$ cat config.mk
export PLATFORM = asap7
export DESIGN_NAME = if_id_queue
export DESIGN_NICKNAME = d
export VERILOG_FILES = /design/src/rtl/pipeline_pkg.sv /design/src/rtl/if_id_queue.sv
export SDC_FILE = /design/constraint.sdc
export NUM_CORES = 1
export LEC_CHECK = 0
export BUFFER_PORTS_ARGS = -buffer_cell BUFx2_ASAP7_75t_R
export CAP_MARGIN = 20
export CORE_ASPECT_RATIO = 0.6
export CORE_MARGIN = 1
export CORE_UTILIZATION = 30
export CORNER = BC
export CTS_BUF_LIST = BUFx8_ASAP7_75t_R BUFx16f_ASAP7_75t_R
export CTS_CLUSTER_SIZE = 25
export DETAILED_ROUTE_END_ITERATION = 10
export PLACE_DENSITY_LB_ADDON = 0.1
export REMOVE_ABC_BUFFERS = 1
export SLEW_MARGIN = 20
export SYNTH_ARGS = -nofsm -noshare
export SYNTH_HDL_FRONTEND = slang
export SYNTH_SLANG_ARGS = --single-unit
$ cat constraint.sdc
# times in ps, capacitances in fF
create_clock -name clk -period 210 [get_ports clk]
set_clock_uncertainty 20 [all_clocks]
set_input_delay 21 -clock clk [delete_from_list [all_inputs] [get_ports clk]]
set_output_delay 21 -clock clk [all_outputs]
set_load 5 [all_outputs]
$ cat src/rtl/pipeline_pkg.sv
// Shared pipeline-register types and constants for the IF/ID and later stage registers.
package pipeline_pkg;

    localparam int XLEN = 32;

    // addi x0, x0, 0: the canonical bubble presented to decode.
    localparam logic [XLEN-1:0] NOP_INSTR = 32'h0000_0013;

    typedef struct packed {
        logic [XLEN-1:0] instr;
        logic [XLEN-1:0] pc;
        logic [XLEN-1:0] pc_plus4;
    } if_id_entry_t;

endpackage

$ cat src/rtl/if_id_queue.sv
// Two-entry IF/ID instruction queue; push->validD latency 1 cycle, outputs from registered state only.
// Backpressure: readyF drops when full (no path from readyD); flushD drops everything queued.
module if_id_queue
    import pipeline_pkg::*;
#(
    parameter int DATA_WIDTH = 32,
    parameter int CNT_WIDTH  = 16
) (
    input  logic                  clk,
    input  logic                  rst_n,
    input  logic                  validF,
    input  logic [DATA_WIDTH-1:0] instrF,
    input  logic [DATA_WIDTH-1:0] pcF,
    input  logic [DATA_WIDTH-1:0] pc_plus4F,
    output logic                  readyF,
    input  logic                  flushD,
    input  logic                  readyD,
    output logic                  validD,
    output logic [DATA_WIDTH-1:0] instrD,
    output logic [DATA_WIDTH-1:0] pcD,
    output logic [DATA_WIDTH-1:0] pc_plus4D,
    output logic [CNT_WIDTH-1:0]  stall_cnt
);

    // Entry fields come from the shared package type, so DATA_WIDTH must equal XLEN.
    if_id_entry_t entry_q [2];

    logic [1:0]           count_q, count_d;
    logic                 wr_ptr_q, wr_ptr_d;
    logic                 rd_ptr_q, rd_ptr_d;
    logic [CNT_WIDTH-1:0] stall_cnt_q, stall_cnt_d;

    logic         push;
    logic         pop;
    if_id_entry_t head;

    assign readyF = (count_q != 2'd2);
    assign validD = (count_q != 2'd0);
    assign head   = entry_q[rd_ptr_q];

    assign instrD    = validD ? head.instr    : NOP_INSTR;
    assign pcD       = validD ? head.pc       : '0;
    assign pc_plus4D = validD ? head.pc_plus4 : '0;
    assign stall_cnt = stall_cnt_q;

    always_comb begin
        push        = validF && readyF && !flushD;
        pop         = validD && readyD && !flushD;
        count_d     = count_q;
        wr_ptr_d    = wr_ptr_q;
        rd_ptr_d    = rd_ptr_q;
        stall_cnt_d = stall_cnt_q;

        if (flushD) begin
            count_d  = 2'd0;
            wr_ptr_d = 1'b0;
            rd_ptr_d = 1'b0;
        end else begin
            if (push) wr_ptr_d = ~wr_ptr_q;
            if (pop)  rd_ptr_d = ~rd_ptr_q;
            if (push && !pop)      count_d = count_q + 2'd1;
            else if (pop && !push) count_d = count_q - 2'd1;
        end

        if (validF && !readyF && !flushD && !(&stall_cnt_q))
            stall_cnt_d = stall_cnt_q + 1'b1;
    end

    always_ff @(posedge clk or negedge rst_n) begin
        if (!rst_n) begin
            count_q     <= 2'd0;
            wr_ptr_q    <= 1'b0;
            rd_ptr_q    <= 1'b0;
            stall_cnt_q <= '0;
        end else begin
            count_q     <= count_d;
            wr_ptr_q    <= wr_ptr_d;
            rd_ptr_q    <= rd_ptr_d;
            stall_cnt_q <= stall_cnt_d;
        end
    end

    // Payload is masked by validD, so it needs no reset.
    always_ff @(posedge clk) begin
        if (push) begin
            entry_q[wr_ptr_q] <= '{instr: instrF, pc: pcF, pc_plus4: pc_plus4F};
        end
    end

endmodule

==> results.ini, run 1 <==
[run_status]
status=complete, but fails checks
violations=negative hold slack, negative setup slack

[synthesis]
async_set_reset_flop_share_out_of_synthesis_pct=9.43
synth_most_common_cell=AO21x1_ASAP7_75t_R
synth_seq_area_share_pct=46.2
synth_top_area_cell=DFFHQNx1_ASAP7_75t_R
syn-instance-count=1054
synth.area.top_cells=DFFHQNx1_ASAP7_75t_R 41%, AO21x1_ASAP7_75t_R 13%, NOR2x1_ASAP7_75t_R 13%
synth-adder-area-share_pct=0
mappedNetlistArea_sq_um=138
synth.top_cells.by_count=201 x AO21x1_ASAP7_75t_R, 197 x NOR2x1_ASAP7_75t_R, 192 x DFFHQNx1_ASAP7_75t_R
ys_ff_latch=212
synth_simple_gate_area_share_pct=21.5
unique_cell_type_count_in_the_yosys_netlist=33
yosys_most_used_dff=DFFHQNx1_ASAP7_75t_R
yosys_warnings=1
synth_comb_area_leader=compound AO/OA/AOI/OAI gates
share_of_the_synthesized_netlist_area_taken_by_xor_and_xnor_gates_pct=1.06
avgSynthCellArea_sq_um=0.131
synth_top_area_share_pct=40.7
synth_compound_area_share_pct=21.6

[detailed_routing]
drt-pass1-iter-count=3
wl_per_cell_um=1.86
number_of_nets_with_antenna_violations_after_routing=0
drt_iter0_markers=205
vias_per_cell=5.97
route.detailed.drc=0
totalWireLength_mm=3.71
dr_total_vias=11900

[setup_path]
worstPathArrival_ps=219
timing.critical_path.max_delay_family=buffers and inverters
worst-r2r-setup-slack_ps=-29
worst-path-stages=6
path_max_fanout=11
worstSetupStartpointType=flop
regToRegEndpoint=entry_q[1][24]
r2r_cells=9
cp.required_ps=169
crit_path_frequent_cell=BUFx6f_ASAP7_75t_R
crit_start=count_q[1]
crit_path_max_incr_delay_ps=45
cp_cell_sequence=BUFx3, NAND2x2, BUFx6f, BUFx12f, OA211x2, BUFx6f
worstSetupEndpointType=output port
reg2reg_from=count_q[0]
critical_path_buf_inv_count=4
timing.setup.critical_path_class=reg -> out
critPathSlowestCell=DFFASRHQNx1_ASAP7_75t_R

[sta]
finalCritPeriodShare_pct=124
timing.slew.headroom_pct=76.3
setup_viol_count_final=302
timing.fmax_ghz=3.85
final_period_minus_worst_setup_slack_ps=260
hold_violations=2
rsz_0062_raised_after_global_routing=yes
max_slew.worst_pin.slew_ps=75.9
finalHoldWorstSlack_ps=-0.853
pnr_worst_setup_slack_ps=-49.7
maxSlewViolCount=0
final.setup.tns_ps=-8315

[worst_hold_path]
timing.hold.worst_endpoint=entry_q[0][75]
hold_path_class=in -> reg
timing.hold.worst.start=instrF[11]
holdPathStages=6

[floorplan]
io_pins=215
die_area_sq_um=551
floorplan.die.width_um=29.7
fp.coreArea_sq_um=454
die_h_um=18.6
rows=61
initial_core_util_pct=30.3

[global_routing]
vias_in_the_first_global_route=10300
grt-ovfl-total=0
gr_usage_total_pct=7.01
grt_start_max_net_pins=27
first_pass_grt_wire_length_mm=5.08

[power]
leakagePower_nw=144
worst_ir_drop_on_vdd_mv=9.65
power_density_mw_per_mm2=24700

[clock_tree]
clk_pin_slew_worst_paths_ps=22
htreeDepth=1
ctsRootBufferMaster=BUFx8_ASAP7_75t_R
cts_made_buffers=13
tritoncts=done
worstSkewPairLatency_ps=63
clock-sinks=212
cts-root-to-sink-buffers=3

[final_layout]
net_count_of_the_finished_layout=1939
area_delta_synth_final_pct=56.4
final_core_utilization_pct=47.4
drive_above_1_share_pct=53.3
diodes=0

[placement]
dp.final_hpwl_mm=2.24
port_buffers=214
post_place_worst_slack_ps=-0.608
placer_congestion_estimate=0.515

[run]
drv_cap=0

==> how the worst max path moves through the flow <==
stage                         endpoint  slack, ps
after floorplan               wr_ptr_q       -463
after global placement    stall_cnt[7]          2
after detailed placement  stall_cnt[7]       -0.6
after CTS                   instrD[26]        -50
after global routing        instrD[19]        -58
final                          pcD[24]        -50
==> kinds of logic after synthesis <==
group,count (synthesis)
buffers and inverters,193
AOI/OAI and AO/OA,305
xor gates and xnor gates,9
other,1
and+or+nand+nor,334
DFF,212
==> final cells by class <==
class / instances / area (sq um)
Clock buffer: 15 / 4.23
Clock inverter: 6 / 0.379
Fill cell: 2368 / 239
Inverter: 116 / 5.09
Multi-Input combinational cell: 648 / 61.3
Sequential cell: 212 / 63.6
Tap cell: 153 / 4.46
Tie cell: 20 / 0.875
Timing Repair Buffer: 827 / 75.5
==> flip-flops by register name, indices dropped and copies added (netlist names) <==
signal,flops
count_q,2
entry_q,192
rd_ptr_q,1
stall_cnt,16
wr_ptr_q,1
==> routing by layer <==
metal,track usage [%],wire (um)
M2,17.2,1700
M3,13.0,1630
M4,2.22,226
M5,1.89,150
M6,0,0
M7,0,0
==> where the power goes <==
group	leakage, nW	total [mW]	switching [mW]	internal (mW)
clock	4.42	1.13	0.557	0.574
combinational	107	1.82	0.765	1.05
sequential	32.0	2.37	0.287	2.09
total	144	5.32	1.61	3.71
==> layout by cell type, fill, tap and decap left out, types with 28 or more instances in the layout <==
cell	Yosys	layout
AO21x1_ASAP7_75t_R	201	201
NOR2x1_ASAP7_75t_R	197	195
BUFx12f_ASAP7_75t_R	9	28
BUFx6f_ASAP7_75t_R	1	107
BUFx2_ASAP7_75t_R	36	600
BUFx3_ASAP7_75t_R	22	66
INVx1_ASAP7_75t_R	115	117
OA211x2_ASAP7_75t_R	93	93
DFFHQNx1_ASAP7_75t_R	192	192
NAND2x1_ASAP7_75t_R	98	94
==> metrics by stage <==
stage | hold slack [ps] | std cells | total power, mW | area [sq um]
2_1_floorplan | -15.9 | 996 | 3.66 | 130
3_3_place_gp | 11.8 | 1440 | 3.82 | 159
3_5_place_dp | 12.3 | 1440 | 3.82 | 159
4_1_cts | -48.6 | 1771 | 5.18 | 193
5_1_grt | -1.03 | 1997 | 5.49 | 215
6_report | -0.853 | 1997 | 5.32 | 215
==> what timing repair did <==
action,CTS,global route
endpoints found under the setup margin,103,293
setup buffers,9,18
gates cloned,4,22
hold buffers,297,186
gates resized for setup,238,112
pin swaps,7,6
hold endpoints to repair,219,96
==> worst reg2reg max path, stage delays in order (launching register included) <==
cell and delay (ps):
DFFASRHQNx1_ASAP7_75t_R 42, BUFx6f_ASAP7_75t_R 16, BUFx6f_ASAP7_75t_R 12, BUFx12f_ASAP7_75t_R 13, NAND2x2_ASAP7_75t_R 12, AND4x2_ASAP7_75t_R 38, BUFx6f_ASAP7_75t_R 17, BUFx12f_ASAP7_75t_R 13
NOR2x1_ASAP7_75t_R 34, AO21x1_ASAP7_75t_R 17
(Power assumes the default switching activity.)
==> run 2: changes to the inputs <==
Clock period 210 ps to 325 ps, I/O delays scaled along.
==> results.ini, run 2 (same netlist as run 1, synthesis figures left out) <==
[run_status]
status=finished clean

[power]
power_density_mw_per_mm2=17400
worst_ir_drop_on_vdd_mv=5.57
leakagePower_nw=115
finalPower_mw=3.37

[setup_path]
cp.required_ps=273
worstPathArrival_ps=261
worst-r2r-setup-slack_ps=54
path_max_fanout=99
r2r_cells=7
timing.critical_path.max_delay_family=flip-flops
timing.setup.critical_path_class=reg -> out
worstSetupStartpointType=flop
regToRegEndpoint=entry_q[1][33]
worst-path-stages=4
crit_path_max_incr_delay_ps=59
reg2reg_from=count_q[1]
critical_path_buf_inv_count=2
cp_cell_sequence=NAND2x2, BUFx6f, OA211x2, BUFx2
worstSetupEndpointType=output port
critPathSlowestCell=DFFASRHQNx1_ASAP7_75t_R

[final_layout]
net_count_of_the_finished_layout=1830
multi_input_logic_area_sq_um=61.0
final-seq-area_sq_um=63.6
largest_register_ffs=192
final_core_utilization_pct=42.6
area_delta_synth_final_pct=40.5
diodes=0
drive_above_1_share_pct=50.1
most_frequent_standard_cell_in_the_layout_excluding_fill_and_tap_cells=BUFx2_ASAP7_75t_R
fill_cells=2402
top_register=entry_q
layout.cells.most_common_list=684 x BUFx2_ASAP7_75t_R, 201 x AO21x1_ASAP7_75t_R, 197 x NOR2x1_ASAP7_75t_R, 192 x DFFHQNx1_ASAP7_75t_R, 115 x INVx1_ASAP7_75t_R

[sta]
finalHoldWorstSlack_ps=0.288
maxSlewViolCount=0
timing.fmax_ghz=3.19
max_slew.worst_pin.slew_ps=113
final_period_minus_worst_setup_slack_ps=313
setup_viol_count_final=0
final.setup.tns_ps=0
timing.slew.headroom_pct=64.6
rsz_0062_raised_after_global_routing=no
finalCritPeriodShare_pct=96.4
hold_violations=0

[clock_tree]
cts_made_buffers=13
worstSkewPairLatency_ps=63
clk_pin_slew_worst_paths_ps=15
clock-sinks=212
ctsRootBufferMaster=BUFx8_ASAP7_75t_R
cts-root-to-sink-buffers=3
tritoncts=done
htreeDepth=1

[detailed_routing]
dr_total_vias=11100
drt_iter0_markers=215
route.detailed.drc=0
number_of_nets_with_antenna_violations_after_routing=0
wl_per_cell_um=1.71
drt-pass1-iter-count=3
totalWireLength_mm=3.23
vias_per_cell=5.90

[floorplan]
rows=61
fp.coreArea_sq_um=454
die_h_um=18.6
floorplan.die.width_um=29.7
io_pins=215
initial_core_util_pct=30.3
die_area_sq_um=551

[global_routing]
gr_usage_total_pct=6.81
layer_with_the_highest_usage=M2
first_pass_grt_wire_length_mm=4.97
grt_start_max_net_pins=100
vias_in_the_first_global_route=10100
groute.layer.m2.usage_pct=16.7
global_route.usage.m4_pct=2.25
grt-ovfl-total=0
m3_layer_usage_reported_by_global_route_pct=12.7

[placement]
dp.final_hpwl_mm=2.09
placer_congestion_estimate=0.514
port_buffers=214

[worst_hold_path]
timing.hold.worst_endpoint=entry_q[0][69]
hold_path_class=in -> reg
holdPathStages=5
timing.hold.worst.start=instrF[5]

[run]
drv_cap=0

-- run 2: power breakdown --
group	switching, mW	total, mW	leakage [nW]	internal (mW)
registers	0.186	1.54	32.0	1.35
clock network	0.362	0.736	4.53	0.374
logic	0.475	1.10	78.2	0.621
-- run 2: worst max path at each step --
stage / from / slack [ps] / end
after floorplan: count_q[0] / -348 / wr_ptr_q
after global placement: count_q[1] / 70 / entry_q[1][33]
after detailed placement: count_q[1] / 65 / entry_q[1][64]
after CTS: count_q[0] / 7 / pc_plus4D[4]
after global routing: count_q[1] / 0.4 / pcD[6]
final: count_q[1] / 12 / pc_plus4D[4]
-- run 2: worst min-delay path: stages --
cell                delay [ps]
BUFx2_ASAP7_75t_R           10
BUFx2_ASAP7_75t_R           12
BUFx2_ASAP7_75t_R           12
BUFx2_ASAP7_75t_R           13
AO21x1_ASAP7_75t_R          14
-- run 2: cell type report --
class,count,area share (%)
timing repair buffer,718,27.8
clock inverter,5,0.316
sequential,212,32.8
clock buffer,15,2.18
inverter,116,2.63
tap,153,2.31
tie,20,0.452
multi-input combinational,648,31.5
-- run 2: routing by layer --
metal  share of wire, %  wire length [um]
M5                  4.4               143
M2                   45              1460
M3                   44              1430
M4                  6.0               194
M6                    0                 0
M7                    0                 0
-- run 2: metrics by stage --
stage	cells	cell area (sq um)	setup slack, ps
6_report	1887	194	11.6
5_1_grt	1887	194	0.415
4_1_cts	1700	180	7.18
3_5_place_dp	1395	154	65.5
3_3_place_gp	1395	154	69.9
2_1_floorplan	996	130	-348
-- run 2: repair_timing --
action / in CTS / in global routing
setup buffers: 0 / 2
hold buffers: 285 / 185
endpoints found under the setup margin: 0 / 61
hold endpoints to repair: 217 / 98
gates resized for setup: 0 / 0
==> run 3: changes to the inputs <==
==> constraint.sdc (replaced) <==
# times in ps, capacitances in fF
create_clock -name clk -period 325 [get_ports clk]
set_clock_uncertainty 20 [all_clocks]
set_input_delay 16.25 -clock clk [delete_from_list [all_inputs] [get_ports clk]]
set_output_delay 16.25 -clock clk [all_outputs]
set_load 5 [all_outputs]
==> results.ini, run 3 (same netlist as run 1, synthesis figures left out) <==
[run_status]
status=finished clean

[final_layout]
net_count_of_the_finished_layout=1954
layout.cells.most_common_list=816 x BUFx2_ASAP7_75t_R, 201 x AO21x1_ASAP7_75t_R, 197 x NOR2x1_ASAP7_75t_R, 192 x DFFHQNx1_ASAP7_75t_R, 118 x INVx1_ASAP7_75t_R
largest_register_ffs=192
top_register=entry_q
most_frequent_standard_cell_in_the_layout_excluding_fill_and_tap_cells=BUFx2_ASAP7_75t_R
area_delta_synth_final_pct=47.1
final_core_utilization_pct=44.6
drive_above_1_share_pct=53.3
diodes=0

[global_routing]
gr_usage_total_pct=6.67
grt-ovfl-total=0
first_pass_grt_wire_length_mm=4.87
grt_start_max_net_pins=65
vias_in_the_first_global_route=9850

[setup_path]
worstSetupStartpointType=flop
path_max_fanout=58
r2r_cells=7
worstPathArrival_ps=346
regToRegEndpoint=entry_q[1][73]
crit_end=entry_q[1][73]
crit_start=count_q[1]
timing.setup.critical_path_class=reg -> reg
cp.required_ps=363
worstSetupEndpointType=flop
reg2reg_from=count_q[1]
worst-r2r-setup-slack_ps=17

[sta]
timing.slew.headroom_pct=46.1
setup_viol_count_final=0
final_period_minus_worst_setup_slack_ps=308
rsz_0062_raised_after_global_routing=no
hold_violations=0
timing.fmax_ghz=3.25
finalHoldWorstSlack_ps=2.35
pnr_worst_setup_slack_ps=16.8
max_slew.worst_pin.slew_ps=172
final.setup.tns_ps=0
finalCritPeriodShare_pct=94.8
maxSlewViolCount=0

[detailed_routing]
wl_m2_mm=1.45
dr_total_vias=11700
number_of_nets_with_antenna_violations_after_routing=0
maxUsedRoutingLayer=M5
route.detailed.drc=0
wl_per_cell_um=1.65
drt_iter0_markers=194
totalWireLength_mm=3.33
m4_length_um=188
drt-pass1-iter-count=3
m3_wirelength_mm=1.53
vias_per_cell=5.81

[clock_tree]
worstSkewPairLatency_ps=63
ctsRootBufferMaster=BUFx8_ASAP7_75t_R
cts.hold.buffers_added=284
htreeDepth=1
postCtsResizedCells=0
clk_pin_slew_worst_paths_ps=16
clock-sinks=212
postCtsSetupBuffers=0
cts-root-to-sink-buffers=3
tritoncts=done
cts_made_buffers=13

[floorplan]
die_area_sq_um=551
initial_core_util_pct=30.3
die_h_um=18.6
io_pins=215
fp.coreArea_sq_um=454
floorplan.die.width_um=29.7
rows=61

[run]
drv_cap=0

[power]
power_density_mw_per_mm2=16600
leakagePower_nw=120
finalPower_mw=3.37
worst_ir_drop_on_vdd_mv=6.05

[placement]
port_buffers=214
placer_congestion_estimate=0.517
dp.final_hpwl_mm=2.06
post_place_worst_slack_ps=70.7

[worst_hold_path]
hold_path_class=in -> reg

-- run 3: changes by cell type in the layout (fill, tap and decap cells not counted), sizes merged --
cell,change
BUF,+123
INV,+2
-- run 3: worst min-delay path by stage --
stage	to	startpoint	depth (start not counted)
finish	entry_q[1][45]	validF	4
global route	entry_q[1][74]	instrF[10]	7
CTS	entry_q[0][3]	pc_plus4F[3]	2
detailed placement	count_q[1]	flushD	2
global placement	count_q[1]	flushD	2
floorplan	count_q[0]	rst_n	0
-- run 3: stage by stage --
step | instance area [sq um] | cells
5_1_grt | 203 | 2012
4_1_cts | 179 | 1694
2_1_floorplan | 130 | 996
6_report | 203 | 2012
3_5_place_dp | 154 | 1389
3_3_place_gp | 154 | 1389
-- run 3: critical path, stage by stage, from the launching register on --
cell,delay [ps]
DFFASRHQNx1_ASAP7_75t_R,59
INVx2_ASAP7_75t_R,16
NAND2x2_ASAP7_75t_R,17
AND4x2_ASAP7_75t_R,53
BUFx24_ASAP7_75t_R,31
NOR2x1_ASAP7_75t_R,19
AO21x1_ASAP7_75t_R,19
BUFx2_ASAP7_75t_R,14
-- run 3: final cells by class --
type,count,area [sq um]
clock buffers,14,3.91
multi-input cells,648,61.0
flip-flops and latches,212,63.6
fillers,2392,252
well taps,153,4.46
clock inverters,7,0.685
repair buffers,842,63.0
tie cells,20,0.875
inverters,116,5.09
-- run 3: metal layers --
layer	up-vias	track usage, %
M3	409	12.7
M6	0	0
M2	6112	15.7
M5	0	2.16
M1	4984	-
M7	-	0
M4	179	2.21
-- run 3: power by group --
part | internal, mW | leakage [nW] | total, mW | switching (mW)
clock | 0.347 | 4.22 | 0.710 | 0.363
combinational | 0.643 | 83.8 | 1.12 | 0.481
sequential | 1.35 | 32.0 | 1.54 | 0.189
total | 2.34 | 120 | 3.37 | 1.03
